$ cat src/rtl/mem_port_arbiter.sv
// Round-robin arbiter sharing one single-port memory between the instruction-fetch
// and load/store ports; each grant runs a fixed-length access followed by an ack cycle.
module mem_port_arbiter #(
    parameter int ADDR_W      = 32,
    parameter int DATA_W      = 32,
    parameter int MEM_LATENCY = 2
) (
    input  logic              clk,
    input  logic              reset_n,
    input  logic              ireq,
    input  logic [ADDR_W-1:0] iaddr,
    output logic [DATA_W-1:0] irdata,
    output logic              iack,
    input  logic              dreq,
    input  logic              dwe,
    input  logic [ADDR_W-1:0] daddr,
    input  logic [DATA_W-1:0] dwdata,
    output logic [DATA_W-1:0] drdata,
    output logic              dack,
    output logic              mem_en,
    output logic              mem_we,
    output logic [ADDR_W-1:0] mem_addr,
    output logic [DATA_W-1:0] mem_wdata,
    input  logic [DATA_W-1:0] mem_rdata,
    output logic              busy,
    output logic              owner_d
);

    localparam int LAT   = (MEM_LATENCY < 1) ? 1 : MEM_LATENCY;
    localparam int CNT_W = $clog2(LAT) + 1;

    typedef enum logic [1:0] {IDLE, ACCESS, DONE} state_t;

    state_t            state;
    state_t            state_next;
    logic              owner_q;
    logic              last_owner;
    logic              we_q;
    logic [ADDR_W-1:0] addr_q;
    logic [DATA_W-1:0] wdata_q;
    logic [CNT_W-1:0]  cnt;
    logic              winner;

    // A lone requester wins; on contention the port that did not win last time gets it.
    assign winner  = dreq & (~ireq | ~last_owner);
    assign owner_d = owner_q;

    always_ff @(posedge clk or negedge reset_n) begin
        if (!reset_n) begin
            state <= IDLE;
        end else begin
            state <= state_next;
        end
    end

    always_comb begin
        state_next = state;
        mem_en     = 1'b0;
        mem_we     = 1'b0;
        mem_addr   = '0;
        mem_wdata  = '0;
        iack       = 1'b0;
        dack       = 1'b0;
        busy       = 1'b0;
        case (state)
            IDLE: begin
                if (ireq | dreq) begin
                    state_next = ACCESS;
                end
            end
            ACCESS: begin
                busy      = 1'b1;
                mem_en    = 1'b1;
                mem_we    = we_q;
                mem_addr  = addr_q;
                mem_wdata = wdata_q;
                if (cnt == '0) begin
                    state_next = DONE;
                end
            end
            DONE: begin
                busy       = 1'b1;
                iack       = ~owner_q;
                dack       = owner_q;
                state_next = IDLE;
            end
            default: begin
                state_next = IDLE;
            end
        endcase
    end

    // The memory is driven only from these latched copies, so port inputs may change mid-access.
    always_ff @(posedge clk or negedge reset_n) begin
        if (!reset_n) begin
            owner_q    <= 1'b0;
            last_owner <= 1'b1;
            we_q       <= 1'b0;
            addr_q     <= '0;
            wdata_q    <= '0;
            cnt        <= '0;
            irdata     <= '0;
            drdata     <= '0;
        end else if (state == IDLE) begin
            if (ireq | dreq) begin
                owner_q    <= winner;
                last_owner <= winner;
                addr_q     <= winner ? daddr : iaddr;
                we_q       <= winner & dwe;
                wdata_q    <= winner ? dwdata : '0;
                cnt        <= CNT_W'(LAT - 1);
            end
        end else if (state == ACCESS) begin
            if (cnt == '0) begin
                if (!we_q) begin
                    if (owner_q) begin
                        drdata <= mem_rdata;
                    end else begin
                        irdata <= mem_rdata;
                    end
                end
            end else begin
                cnt <= cnt - CNT_W'(1);
            end
        end
    end

endmodule
$ cat config.mk
export PLATFORM = ihp-sg13g2
export DESIGN_NAME = mem_port_arbiter
export DESIGN_NICKNAME = d
export VERILOG_FILES = /design/src/rtl/mem_port_arbiter.sv
export SDC_FILE = /design/constraint.sdc
export NUM_CORES = 1
export LEC_CHECK = 0
export BUFFER_PORTS_ARGS = -buffer_cell sg13g2_buf_2
export CORE_ASPECT_RATIO = 2
export CORE_MARGIN = 35
export CORE_UTILIZATION = 50
export CTS_CLUSTER_SIZE = 4
export DETAILED_ROUTE_END_ITERATION = 12
export HOLD_SLACK_MARGIN = 0.1
export MAX_ROUTING_LAYER = Metal4
export PLACE_DENSITY = 0.84
export SLEW_MARGIN = 20
export SYNTH_ARGS = -nofsm -noshare
export SYNTH_HDL_FRONTEND = slang
export SYNTH_SLANG_ARGS = --single-unit
$ cat constraint.sdc
create_clock -name clk -period 1.1 [get_ports clk]
set_input_delay 0.22 -clock clk [delete_from_list [all_inputs] [get_ports clk]]
set_output_delay 0.22 -clock clk [all_outputs]
set_load 0.02 [all_outputs]
$ cat ihp-sg13g2_excerpts/config.mk
# Excerpt of ihp-sg13g2/config.mk
# A value set with ?= is a default, which the design's own settings replace.
export DONT_USE_CELLS += \
sg13g2_lgcp_1 \
sg13g2_sighold \
sg13g2_slgcp_1 \
sg13g2_dfrbp_2
export MIN_ROUTING_LAYER    ?= Metal2
export MAX_ROUTING_LAYER    ?= Metal5
$ cat ihp-sg13g2_excerpts/tech.lef
# Excerpt of ihp-sg13g2/lef/sg13g2_tech.lef
LAYER Metal1
  TYPE ROUTING ;
  DIRECTION HORIZONTAL ;
  PITCH 0.42 ;
  WIDTH 0.16 ;
END Metal1
LAYER Metal2
  TYPE ROUTING ;
  DIRECTION VERTICAL ;
  PITCH 0.48 ;
  WIDTH 0.20 ;
END Metal2
LAYER Metal3
  TYPE ROUTING ;
  DIRECTION HORIZONTAL ;
  PITCH 0.42 ;
  WIDTH 0.20 ;
END Metal3
LAYER Metal4
  TYPE ROUTING ;
  DIRECTION VERTICAL ;
  PITCH 0.48 ;
  WIDTH 0.20 ;
END Metal4
LAYER Metal5
  TYPE ROUTING ;
  DIRECTION HORIZONTAL ;
  PITCH 0.42 ;
  WIDTH 0.20 ;
END Metal5
# Excerpt of ihp-sg13g2/lef/sg13g2_stdcell.lef
SITE CoreSite
  CLASS CORE ;
  SIZE 0.48 BY 3.78 ;
END CoreSite
$ cat ihp-sg13g2_excerpts/setRC.tcl
# Excerpt of ihp-sg13g2/setRC.tcl
# kohm/um and pF/um, for estimates until the routed wires are extracted.
set_layer_rc -layer Metal2 -resistance 2.53519E-03 -capacitance 1.69121E-04
set_layer_rc -layer Metal3 -resistance 1.54329E-03 -capacitance 1.82832E-04
set_layer_rc -layer Metal4 -resistance 6.31424E-04 -capacitance 1.66454E-04
set_layer_rc -layer Metal5 -resistance 6.84051E-04 -capacitance 8.57431E-05
set_wire_rc -signal -resistance 2.07259E-03 -capacitance 1.73072E-04
set_wire_rc -clock -resistance 2.48603E-03 -capacitance 1.44812E-04
$ cat ihp-sg13g2_excerpts/cells.lib
/* Parts of the Liberty data used for synthesis and timing (excerpt, values as in the source). It
   holds, for a selection of cell families, the type with the most instances after synthesis of the
   first run. It also covers part of the worst setup path after synthesis of the first run. Delay
   tables are given for some arcs of that path, cut to the rows and columns near its slews and
   loads. The other tables are samples, cut to their first index points. Other cells, attributes and
   tables are omitted. */
/* ihp-sg13g2/lib/sg13g2_stdcell_typ_1p20V_25C.lib */
library (sg13g2_stdcell_typ_1p20V_25C) {
  delay_model : table_lookup;
  capacitive_load_unit (1,pf);
  leakage_power_unit : "1pW";
  time_unit : "1ns";
  voltage_unit : "1V";
  input_threshold_pct_fall : 50;
  input_threshold_pct_rise : 50;
  nom_temperature : 25;
  nom_voltage : 1.2;
  output_threshold_pct_fall : 50;
  output_threshold_pct_rise : 50;
  slew_lower_threshold_pct_fall : 20;
  slew_lower_threshold_pct_rise : 20;
  slew_upper_threshold_pct_fall : 80;
  slew_upper_threshold_pct_rise : 80;
  operating_conditions (sg13g2_stdcell_typ_1p20V_25C) {
    process : 1;
    temperature : 25;
    voltage : 1.2;
  }
  lu_table_template (TIMING_DELAY_7x7ds1) {
    variable_1 : input_net_transition;
    variable_2 : total_output_net_capacitance;
  }
  power_lut_template (passive_POWER_7x1ds1) {
    variable_1 : input_transition_time;
  }
  cell (sg13g2_and2_1) {
    area : 9.072;
    cell_leakage_power : 137.61;
    pin (X) {
      direction : "output";
      function : "(A*B)";
      max_capacitance : 0.3;
      timing () {
        related_pin : "B";
        timing_sense : positive_unate;
        timing_type : combinational;
        cell_rise (TIMING_DELAY_7x7ds1) {
          index_1 ("0.0186, 0.0966");
          index_2 ("0.001, 0.0234");
          values ( \
            "0.0708644, 0.139707", \
            "0.101782, 0.171414" \
          );
        }
      }
    }
    pin (A) {
      direction : "input";
      capacitance : 0.00254256;
    }
    pin (B) {
      direction : "input";
      capacitance : 0.00253612;
    }
  }
  cell (sg13g2_buf_2) {
    area : 9.072;
    pin (X) {
      direction : "output";
      function : "A";
      max_capacitance : 0.6;
      timing () {
        related_pin : "A";
        timing_sense : positive_unate;
        timing_type : combinational;
        cell_rise (TIMING_DELAY_7x7ds1) {
          index_1 ("0.0186, 0.0966");
          index_2 ("0.001, 0.0468");
          values ( \
            "0.0560683, 0.126202", \
            "0.0935084, 0.164723" \
          );
        }
      }
    }
    pin (A) {
      direction : "input";
      capacitance : 0.00261926;
    }
  }
  cell (sg13g2_buf_4) {
    area : 14.5152;
    pin (X) {
      direction : "output";
      function : "A";
      max_capacitance : 1.2;
      timing () {
        related_pin : "A";
        timing_sense : positive_unate;
        timing_type : combinational;
        cell_fall (TIMING_DELAY_7x7ds1) {
          index_1 ("0.0186, 0.0966");
          index_2 ("0.001, 0.0936");
          values ( \
            "0.0624446, 0.126646", \
            "0.0998451, 0.165055" \
          );
        }
      }
    }
    pin (A) {
      direction : "input";
      capacitance : 0.00370215;
    }
  }
  cell (sg13g2_dfrbpq_1) {
    area : 48.9888;
    cell_leakage_power : 510.516;
    pin (Q) {
      direction : "output";
      function : "IQ";
      max_capacitance : 0.3;
      timing () {
        related_pin : "CLK";
        timing_sense : non_unate;
        timing_type : rising_edge;
        cell_fall (TIMING_DELAY_7x7ds1) {
          index_1 ("0.0186, 0.0966");
          index_2 ("0.001, 0.0234");
          values ( \
            "0.154285, 0.209118", \
            "0.191894, 0.246853" \
          );
        }
      }
    }
    pin (CLK) {
      direction : "input";
      capacitance : 0.00276968;
      internal_power () {
        rise_power (passive_POWER_7x1ds1) {
          index_1 ("0.0186, 0.0966");
          values ( \
            "0.0110468, 0.0106605" \
          );
        }
      }
    }
    pin (D) {
      direction : "input";
      capacitance : 0.00141962;
    }
    pin (RESET_B) {
      direction : "input";
      capacitance : 0.00508666;
    }
    ff (IQ,IQN) {
      clear : "RESET_B'";
      clocked_on : "CLK";
      next_state : "D";
    }
  }
  cell (sg13g2_inv_4) {
    area : 10.8864;
    pin (Y) {
      direction : "output";
      function : "!(A)";
      max_capacitance : 1.2;
      timing () {
        related_pin : "A";
        timing_sense : negative_unate;
        timing_type : combinational;
        cell_rise (TIMING_DELAY_7x7ds1) {
          index_1 ("0.0186, 0.0966");
          index_2 ("0.001, 0.0936");
          values ( \
            "0.01671, 0.0844096", \
            "0.031066, 0.126824" \
          );
        }
      }
    }
    pin (A) {
      direction : "input";
      capacitance : 0.0112211;
    }
  }
  cell (sg13g2_mux2_1) {
    area : 18.144;
    cell_leakage_power : 246.339;
    pin (X) {
      direction : "output";
      function : "(!S*A0)+(S*A1)";
      max_capacitance : 0.3;
    }
    pin (A0) {
      direction : "input";
      capacitance : 0.00278055;
    }
    pin (A1) {
      direction : "input";
      capacitance : 0.00288461;
    }
    pin (S) {
      direction : "input";
      capacitance : 0.00505031;
    }
  }
  cell (sg13g2_nand2b_1) {
    area : 9.072;
    pin (Y) {
      direction : "output";
      function : "!(!A_N*B)";
      max_capacitance : 0.3;
      timing () {
        related_pin : "A_N";
        timing_sense : positive_unate;
        timing_type : combinational;
        cell_fall (TIMING_DELAY_7x7ds1) {
          index_1 ("0.0186, 0.0966, 0.174");
          index_2 ("0.001, 0.0234, 0.039");
          values ( \
            "0.0626503, 0.158686, 0.222765", \
            "0.0948581, 0.191487, 0.25572", \
            "0.11484, 0.211766, 0.276001" \
          );
        }
      }
    }
    pin (A_N) {
      direction : "input";
      capacitance : 0.00224218;
    }
    pin (B) {
      direction : "input";
      capacitance : 0.00302537;
    }
  }
  cell (sg13g2_nand4_1) {
    area : 10.8864;
    cell_leakage_power : 91.5718;
    pin (Y) {
      direction : "output";
      function : "!(A*B*C*D)";
      max_capacitance : 0.3;
    }
    pin (A) {
      direction : "input";
      capacitance : 0.00287103;
    }
    pin (B) {
      direction : "input";
      capacitance : 0.00301034;
    }
    pin (C) {
      direction : "input";
      capacitance : 0.00302907;
    }
    pin (D) {
      direction : "input";
      capacitance : 0.00299934;
    }
  }
  cell (sg13g2_o21ai_1) {
    area : 9.072;
    cell_leakage_power : 126.64;
    pin (Y) {
      direction : "output";
      function : "!((A1+A2)*B1)";
      max_capacitance : 0.3;
    }
    pin (A1) {
      direction : "input";
      capacitance : 0.00337155;
    }
    pin (A2) {
      direction : "input";
      capacitance : 0.0033406;
    }
    pin (B1) {
      direction : "input";
      capacitance : 0.00320963;
    }
  }
}
Word level (Yosys, flattened, before mapping)
Index checks and enable logic that the tools add are counted.
- bits in registers: 135
- equal/unequal tests: 5
- bitwise gates (word level): 9
- muxes and demuxes: 15
- add/sub/neg operators: 1
- reduce and logical (&&, ||, !) cells: 9
- operators by type and width (operator ; count):
    $mux 32 ; 4
    $mux 2 ; 5
    $reduce_and 5->1 ; 2
    $mux 1 ; 5
    $not 1->1 ; 5
    $logic_not 2->1 ; 2
    $ne 2x2->1 const B ; 2
    $pmux 2 s2 ; 1
    $reduce_and 2->1 ; 2
    $reduce_and 3->1 ; 1
    $and 1x1->1 ; 2
    $eq 2x1->1 const B ; 1
    $eq 2x2->1 const B ; 1
    $ne 2x1->1 const B ; 1
    $or 1x1->1 ; 2
    $reduce_bool 2->1 ; 1
    $reduce_or 2->1 ; 1
    $sub 2x1->2 const B ; 1

Depth between registers and ports, before layout
Gate-level depths: netlist of the first run.
- word-level depth: 4
- gate-level depth with buffers: 7
- depth with buffers taken out: 4

Worst setup path before layout of the first run
OpenSTA, ideal clock, no wires.
- path type: flip-flop to output port
- from: register state[1]
- to: output port mem_addr[0]
- data arrival time: 0.746 ns
- slack: 0.134 ns
- cell stages (with the launch flop): 7
- cells stage by stage: dfrbpq_1 > nand2b_1 > buf_4 > inv_4 > buf_2 > buf_2 > and2_1
- word-level cells in the longest chain between the ends: 2
- ends and longest elaborated chain (element ; line ; RTL):
    from (decl) ; 34 ; state_t state;
    from (signal assigned) ; 52 ; state <= state_next;
    $eq 2x1->1 ; 65 ; case (state)
    $mux 32 ; 65 ;
    to (decl) ; 22 ; output logic [ADDR_W-1:0] mem_addr,
Every way passes these cells.

Final worst setup path of the first run
- from: register state[1]
- to: output port mem_wdata[10]
- word-level cells in the longest chain between the ends: 2
- ends and longest elaborated chain (element ; line ; RTL):
    $eq 2x1->1 ; 65 ;
    $mux 32 ; 65 ;
    to (decl) ; 23 ; output logic [DATA_W-1:0] mem_wdata,
Every way passes these cells.

The excerpt's cells in the synthesized netlist of the first run
- cells by type (cell type ; count ; total area (um^2)):
    dfrbpq_1 ; 135 ; 6613.5
    o21ai_1 ; 100 ; 907.2
    nand4_1 ; 67 ; 729.4
    and2_1 ; 65 ; 589.7
    mux2_1 ; 64 ; 1161.2
    buf_2 ; 20 ; 181.4
    buf_4 ; 5 ; 72.6
    nand2b_1 ; 3 ; 27.2
    inv_4 ; 1 ; 10.9
    other types (10) ; 117 ; 963.4
    total ; 577 ; 11256.5

Cell delays on the worst setup path before layout of the first run
OpenSTA, ideal clock, no wires.
- path type: flip-flop to output port
- clock arrival at the launching flip-flop: 0.0000 ns
- arc by arc (cell type ; arc ; edge in and out ; input slew (ns) ; load capacitance (pF) ; arc delay (ns) ; output arrival (ns)):
    dfrbpq_1 ; CLK -> Q ; rise -> fall ; 0.0000 ; 0.0128 ; 0.1742 ; 0.1742
    nand2b_1 ; A_N -> Y ; fall -> fall ; 0.0484 ; 0.0036 ; 0.0859 ; 0.2601
    buf_4 ; A -> X ; fall -> fall ; 0.0402 ; 0.0229 ; 0.0881 ; 0.3482
    inv_4 ; A -> Y ; fall -> rise ; 0.0330 ; 0.0181 ; 0.0328 ; 0.3810
    buf_2 ; A -> X ; rise -> rise ; 0.0285 ; 0.0265 ; 0.1000 ; 0.4810
    buf_2 ; A -> X ; rise -> rise ; 0.0648 ; 0.0259 ; 0.1167 ; 0.5977
    and2_1 ; B -> X ; rise -> rise ; 0.0645 ; 0.0200 ; 0.1478 ; 0.7455
- data arrival time: 0.7455 ns
- required time: 0.8800 ns
- slack: 0.1345 ns

==> summary.md, run 1 <==
| Metric | Value |
|---|---|
| Largest cells by area after synthesis | dfrbpq_1 (59%), mux2_1 (10%), o21ai_1 (8.1%) |
| Syn avg cell area | 19.5 um^2 |
| Yosys reg bits | 135 |
| Combinational family with the most area after synthesis | simple AND/OR/NAND/NOR gates |
| Num tapcells | 0 |
| Multiplexer share of the synthesized area | 10.3% |
| Row cnt | 55 |
| Placement Cell Area | 14300 um^2 |
| Simple-Gate Fraction of Synth Area | 15.7% |
| Core Util, Final | 88.1% |
| CP top delay family | buffers and inverters |
| Status | complete, but fails checks |
| Synthesized area | 11300 um^2 |
| Worst path bufs/invs | 4 |
| Pwr Density | 1450 nW/um^2 |
| Clock root cell | buf_8 |
| Tightest Pin Transition | 0.236 ns |
| Pre-CTS setup slack | 0.0309 ns |
| Compound-cell area share of the yosys netlist | 8.27% |
| Number of global-route vias before repair | 7040 |
| Clock Skew | 0.0101 ns |
| Sequential area share after synthesis | 58.8% |
| Pins over their fanout limit | 1 |
| Design Power | 28.1 mW |
| PortBufs | 266 |
| WL Metal4 | 4.60 mm |
| Most frequent CP cell | buf_8 |
| Die ar. | 49700 um^2 |
| Final nets | 1229 |
| Initial DRC count | 742 |
| XOR/XNOR share of the synthesized area | 0% |
| Wl on Metal2 | 23.8 mm |
| Multi-input gate area | 3920 um^2 |
| RSZ-0062 raised after global routing | yes |
| Crit path cell chain | nand2b_2 > inv_4 > buf_8 > buf_8 > and2_1 > buf_8 |
| Setup CP Type | reg -> out |
| Hold WS | 0.137 ns |
| Commonest non-fill, non-tap cell in the layout | buf_2 |
| Max Buffers Root-to-Sink | 3 |
| Setup TNS | -14.42 ns |
| Initial Util | 51.3% |
| CTS tree | built |
| # IOs | 267 |
| Worst-path clk slew | 0.02 ns |
| Max stage delay on crit path | 0.18 ns |
| P&R area growth vs syn | 71.7% |
| Worst-Skew Late Latency | 0.37 ns |
| Leak | 442 nW |
| Worst ir drop on vdd | 12.9 mV |
| Worst Path Required | 0.88 ns |
| Sequential cell area | 6620 um^2 |
| Share of layout cells above drive strength 1 | 38.1% |
| Fin cells | 1101 |
| Pins over their slew limit | 0 |
| Finished Cell Area | 19300 um^2 |
| Worst setup margin | -0.246 ns |
| Tcrit/Tclk final | 122% |
| Largest net degree at the start of global routing | 17 |
| Drt pass-1 iters | 5 |
| Synth Instances | 577 |
| Sink Count | 135 |
| Hold Fails Final Rpt | 0 |
| Die X | 176 um |
| First-pass GRT wire length | 63.4 mm |
| Yosys warnings | 1 |
| Final wirelength | 48.2 mm |
| Vias/cell | 6.70 |
| Number of max-cap violations | 0 |
| CP Capture Type | output port |
| Die Y | 282 um |
| Placed cell count | 906 |
| Tightest Hold Check Type | in -> reg |
| CP Launch Type | flip-flop |
| Violated checks | max-fanout violations, negative setup slack |
| Filler cell count | 537 |
| Initial antenna violation count | 0 |
| Max FO, Critical Path | 8 |
| Gr usage total | 16.3% |
| Commonest non-fill, non-tap cells in the layout | buf_2 (234), dfrbpq_1 (134), dlygate4sd3_1 (128) |
| Vias | 7379 |
| Yosys top cell area share | 58.8% |
| Final GP Congestion | 0.735 |
| Grt ovf | 0 |
| WL/cell | 43.8 um |
| Core Footprint | 22000 um^2 |
| Synth Net Count | 710 |
| Routed Antenna Nets | 0 |
| DRC viols | 0 |
| Yosys top cell by area | dfrbpq_1 |
| Routed wl Metal3 | 19.8 mm |
| Max Fclk | 743 MHz |
| Worst path arrival time | 1.13 ns |
| Final setup vio count | 86 |
| ANT cells | 0 |
| Distinct cells, synth | 19 |
| Total CTS buffers | 49 |
| Minimum clock period | 1.35 ns |
| Slew HR | 90.6% |
| HPWL Detailed | 28.6 mm |
| H-tree Lvls | 5 |
| Cell at the slowest stage of the critical path | dfrbpq_1 |
-- cells in the mapped netlist (all sizes together) --
master  count
mux2       64
buf        57
nand3      34
inv        36
nand2       2
or2         3
nand2b      3
a21oi       1
nor2        9
a221oi      1
dfrbpq    135
nand4      67
o21ai     100
and2       65
-- logic make-up after synthesis --
family,Yosys count
flops,135
buf+inv,93
compound gates,102
simple gates,183
mux,64
-- timing repair --
action	CTS	global route
resized for setup	99	58
hold endpoints to repair	128	1
hold buffers	127	1
pin swaps	16	20
endpoints found under the setup margin	70	167
gates cloned	0	0
setup buffers	6	10
-- layout make-up --
type | instances | share of cell area [%]
clock buffers | 49 | 7.78
clock inverters | 7 | 0.197
repair buffers | 525 | 36.5
multi-input cells | 349 | 20.3
flip-flops and latches | 135 | 34.2
inverters | 36 | 1.04
-- power breakdown --
group	switching (mW)	internal [mW]
clock	1.99	4.33
sequential	1.01	9.77
combinational	5.50	5.47
total	8.50	19.6
-- worst reg2reg max path, delay by kind of cell (launching register included) --
kind	cells	stage delay [ns]
compound gates	1	0.14
buf+inv	4	0.41
flops	1	0.18
simple gates	2	0.33
-- layer usage --
| metal | GRT usage (%) | share of wire (%) | vias up |
|---|---|---|---|
| Metal4 | 1.70 | 9.5 | 0 |
| Metal5 | - | 0 | - |
| Metal2 | 30.1 | 49 | 3654 |
| Metal1 | - | - | 3192 |
| Metal3 | 17.0 | 41 | 533 |
-- worst paths after layout --
kind	from	end	slack, ns	cells past startpoint
worst max-delay path	state[1]	mem_wdata[10]	-0.25	6
worst min register to register	wdata_q[27]	wdata_q[27]	0.29	2
worst min-delay path	daddr[19]	addr_q[19]	0.14	3
max in group asynchronous	reset_n	drdata[23]	0.55	4
min in group asynchronous	reset_n	drdata[1]	0.16	2
worst max register to register	state[1]	wdata_q[28]	-0.12	7
-- flip-flops by register name, summed over array words and instances, names as in the netlist --
name        cells
addr_q         32
drdata         32
irdata         32
wdata_q        32
cnt             2
state           2
last_owner      1
owner_d         1
we_q            1
No activity file was read; power rests on OpenSTA's default activity.
==> run 2: changes to the inputs <==
- CELL_PAD_IN_SITES_DETAIL_PLACEMENT: unset -> 1
- CELL_PAD_IN_SITES_GLOBAL_PLACEMENT: unset -> 2
- CORE_UTILIZATION: 50 -> 32
- PLACE_DENSITY: 0.84 -> 0.78
==> summary.md, run 2 (synthesis gave the netlist of run 1 again) <==
| Metric | Value |
|---|---|
| Minimum clock period | 1.33 ns |
| Initial antenna violation count | 0 |
| Num tapcells | 0 |
| Routed Antenna Nets | 0 |
| Max Fclk | 754 MHz |
| Row cnt | 69 |
| Core Footprint | 34600 um^2 |
| Share of layout cells above drive strength 1 | 38.9% |
| Worst ir drop on vdd | 16.1 mV |
| Cell at the slowest stage of the critical path | dfrbpq_1 |
| Worst-path clk slew | 0.02 ns |
| RSZ-0062 raised after global routing | yes |
| Die ar. | 67900 um^2 |
| Clock root cell | buf_8 |
| Die Y | 335 um |
| Drt pass-1 iters | 4 |
| Worst Path Required | 0.88 ns |
| Commonest non-fill, non-tap cell in the layout | buf_2 |
| Pre-CTS setup slack | 0.00816 ns |
| Most frequent CP cell | buf_8 |
| ANT cells | 0 |
| Number of global-route vias before repair | 7160 |
| Tightest Hold Check Type | in -> async |
| First-pass GRT wire length | 63.3 mm |
| Setup TNS | -12.76 ns |
| Die X | 203 um |
| Pwr Density | 1440 nW/um^2 |
| HPWL Detailed | 31.4 mm |
| Gr usage total | 11.8% |
| Final nets | 1246 |
| Final GP Congestion | 0.739 |
| P&R area growth vs syn | 77.0% |
| Sink Count | 135 |
| Pins over their fanout limit | 1 |
| Grt ovf | 0 |
| Final setup vio count | 78 |
| Largest net degree at the start of global routing | 17 |
| Final wirelength | 46.0 mm |
| Initial DRC count | 363 |
| Max stage delay on crit path | 0.17 ns |
| PortBufs | 266 |
| Worst path arrival time | 1.11 ns |
| Pins over their slew limit | 0 |
| CTS tree | built |
| Max Buffers Root-to-Sink | 3 |
| Hold Fails Final Rpt | 0 |
| Leak | 1050 nW |
| CP Capture Type | output port |
| CP Launch Type | flip-flop |
| H-tree Lvls | 5 |
| Tcrit/Tclk final | 121% |
| Tightest Pin Transition | 0.232 ns |
| Crit path cell chain | nand2b_2 > inv_4 > buf_8 > buf_8 > and2_1 > buf_8 |
| Critical path depth in cells | 6 |
| DRC viols | 0 |
| Number of max-cap violations | 0 |
| Worst setup margin | -0.227 ns |
| Total CTS buffers | 49 |
| Vias/cell | 6.00 |
| Worst-Skew Late Latency | 0.37 ns |
| Status | complete, but fails checks |
| Filler cell count | 2067 |
| Slew HR | 90.7% |
| Violated checks | max-fanout violations, negative setup slack |
| Worst path bufs/invs | 4 |
| R2R cell count | 9 |
| Max FO, Critical Path | 8 |
| CP top delay family | buffers and inverters |
| Initial Util | 32.6% |
| WL/cell | 41.2 um |
| Commonest non-fill, non-tap cells in the layout | buf_2 (238), dfrbpq_1 (134), dlygate4sd3_1 (129) |
| # IOs | 267 |
| Clock Skew | 0.0112 ns |
| Setup CP Type | reg -> out |
| Vias | 6706 |
## run 2: changes by cell type in the layout (fill, tap and decap cells not counted), sizes merged
cell         before  now
dlygate4sd3     128  129
buf             446  462
## run 2: final cells by class
type | instances | area, um^2 | area share (%)
Inverter | 36 | 201 | 1.01
Sequential cell | 135 | 6620 | 33.2
Multi-Input combinational cell | 349 | 3910 | 19.6
Clock buffer | 49 | 1500 | 7.55
Timing Repair Buffer | 542 | 7650 | 38.4
Clock inverter | 7 | 38.1 | 0.191
## run 2: worst paths after layout
check,start,to,slack (ns)
min in group clk,dreq,wdata_q[1],0.20
worst min register to register,wdata_q[7],wdata_q[7],0.29
worst max-delay path,state[1],mem_wdata[12],-0.23
worst max register to register,state[0],wdata_q[20],-0.02
worst min-delay path,reset_n,irdata[2],0.18
max in group asynchronous,reset_n,drdata[3],0.56
## run 2: per-stage QoR
stage                     hold WS [ns]  area, um^2  total power, mW  std cells  util (%)
final                            0.176       19900             28.6       1118      57.6
after CTS                        0.164       19100             26.9       1110      55.4
after global placement           0.279       14400             18.6        917      41.6
after global routing             0.149       19900             29.8       1118      57.6
after floorplan                  0.267       11300             14.9        577         -
after detailed placement         0.285       14400             18.8        920      41.7
## run 2: what timing repair did
action | 4_1_cts | 5_1_grt
hold endpoints to repair | 129 | 0
setup endpoints to repair | 71 | 154
hold buffers | 129 | 0
gates resized for setup | 97 | 101
pin swaps | 7 | 45
setup buffers | 6 | 8
## run 2: where the power goes
part	internal, mW	switching (mW)
Sequential	9.77	0.884
Combinational	6.42	5.38
Clock	4.32	1.84
Total	20.5	8.11
## run 2: routing by layer
| metal | global-route usage (%) | wire length [um] | part of all wire [%] |
|---|---|---|---|
| Metal2 | 20.8 | 24100 | 52 |
| Metal3 | 14.0 | 21000 | 46 |
| Metal4 | 0.0128 | 952 | 2.1 |
| Metal5 | - | 0 | 0 |
==> run 3: changes to the inputs <==
- CORE_ASPECT_RATIO: 2 -> unset
==> summary.md, run 3 (synthesis gave the netlist of run 1 again) <==
| Metric | Value |
|---|---|
| Cell at the slowest stage of the critical path | dfrbpq_2 |
| Hold Fails Final Rpt | 0 |
| Die ar. | 66300 um^2 |
| Worst setup margin | -0.243 ns |
| Leak | 1010 nW |
| Vias/cell | 5.75 |
| Worst path arrival time | 1.12 ns |
| Pins over their fanout limit | 1 |
| Max FO, Critical Path | 8 |
| H-tree Lvls | 5 |
| Initial Util | 33.1% |
| Share of layout cells above drive strength 1 | 38.6% |
| Max Buffers Root-to-Sink | 3 |
| Placement Cell Area | 14300 um^2 |
| ANT cells | 0 |
| RSZ-0062 raised after global routing | yes |
| Violated checks | max-fanout violations, negative setup slack |
| # IOs | 267 |
| Final wirelength | 43.5 mm |
| Drt pass-1 iters | 4 |
| Worst ir drop on vdd | 14.8 mV |
| Largest net degree at the start of global routing | 17 |
| CP Launch Type | flip-flop |
| DRC viols | 0 |
| Finished Cell Area | 20200 um^2 |
| Die X | 258 um |
| CP top delay family | buffers and inverters |
| Placed cell count | 907 |
| Tightest Hold Check Type | in -> async |
| HPWL Detailed | 30.5 mm |
| Final GP Congestion | 0.740 |
| Design Power | 28.7 mW |
| Total CTS buffers | 49 |
| Number of max-cap violations | 0 |
| Crit path cell chain | nand2b_2 > inv_4 > buf_8 > buf_8 > and2_1 > buf_8 |
| Number of global-route vias before repair | 7054 |
| Gr usage total | 11.3% |
| Max Fclk | 744 MHz |
| WL/cell | 38.9 um |
| Clock root cell | buf_8 |
| Worst Path Required | 0.88 ns |
| Row cnt | 48 |
| Clock Skew | 0.0152 ns |
| Initial DRC count | 303 |
| Final setup vio count | 146 |
| Worst-path clk slew | 0.03 ns |
| Initial antenna violation count | 0 |
| Pwr Density | 1420 nW/um^2 |
| Grt ovf | 0 |
| Most frequent CP cell | buf_8 |
| Pins over their slew limit | 0 |
| Setup CP Type | reg -> out |
| CP Capture Type | output port |
| Vias | 6443 |
| Tcrit/Tclk final | 122% |
| Commonest non-fill, non-tap cell in the layout | buf_2 |
| Tightest Pin Transition | 0.216 ns |
| Commonest non-fill, non-tap cells in the layout | buf_2 (229), buf_8 (136), dfrbpq_1 (133) |
| R2R setup slack | -0.08 ns |
| Max stage delay on crit path | 0.18 ns |
| PortBufs | 266 |
| P&R area growth vs syn | 79.0% |
| Fin cells | 1120 |
| Die Y | 258 um |
| Minimum clock period | 1.34 ns |
| Final nets | 1248 |
| Sink Count | 135 |
| Num tapcells | 0 |
| CTS tree | built |
| Hold WS | 0.152 ns |
| Core Footprint | 34000 um^2 |
| Worst path bufs/invs | 4 |
| Routed Antenna Nets | 0 |
| Status | complete, but fails checks |
| Slew HR | 91.4% |
| Worst-Skew Late Latency | 0.37 ns |
| First-pass GRT wire length | 59.4 mm |
run 3: metrics by stage:
step | worst slack [ns] | util [%] | setup TNS (ns)
finish | -0.243 | 59.3 | -18.18
global route | -0.317 | 59.3 | -29.07
CTS | -0.279 | 56.3 | -18.19
detailed placement | -0.0148 | 42.1 | -0.0304
global placement | 0.0183 | 42.1 | 0
floorplan | 0.134 | - | 0
run 3: metal layers:
layer   part of all wire [%]  up-vias  track usage, %  wire length, um
Metal3                    44       95            13.2            19000
Metal2                    55     3121            20.2            23800
Metal5                     0        -               -                0
Metal4                   1.6        0          0.0259              692
Metal1                     -     3227               -                -
run 3: power breakdown:
group,switching [mW],total [mW],internal [mW]
Combinational,5.28,12.0,6.67
Clock,1.84,6.17,4.32
Sequential,0.796,10.6,9.77
run 3: final timing paths:
kind,start,end,depth (start not counted)
worst min register to register,wdata_q[30],wdata_q[30],2
worst max register to register,state[1],drdata[4],8
worst max-delay path,state[1],mem_wdata[20],6
min in group clk,ireq,last_owner,4
max in group asynchronous,reset_n,wdata_q[17],3
worst min-delay path,reset_n,addr_q[24],1
run 3: final cells by class:
| cell class | instances | area [um^2] |
|---|---|---|
| Clock buffer | 49 | 1500 |
| Sequential cell | 135 | 6620 |
| Timing Repair Buffer | 544 | 7880 |
| Multi-Input combinational cell | 349 | 3910 |
| Fill cell | 1997 | 13800 |
| Clock inverter | 7 | 38.1 |
| Inverter | 36 | 201 |
run 3: worst register-to-register path, delay by kind of cell (launching register included):
kind          cells  stage delay (ns)
flops             1             0.18
simple gates      2             0.26
buf+inv           5             0.48
mux               1             0.14
run 3: timing repair:
item	in CTS	in global routing
hold endpoints to repair	129	0
hold buffers	130	0
setup buffers	9	22
setup endpoints to repair	82	191
pin swaps	17	54
resized for setup	114	114
gates cloned	0	0
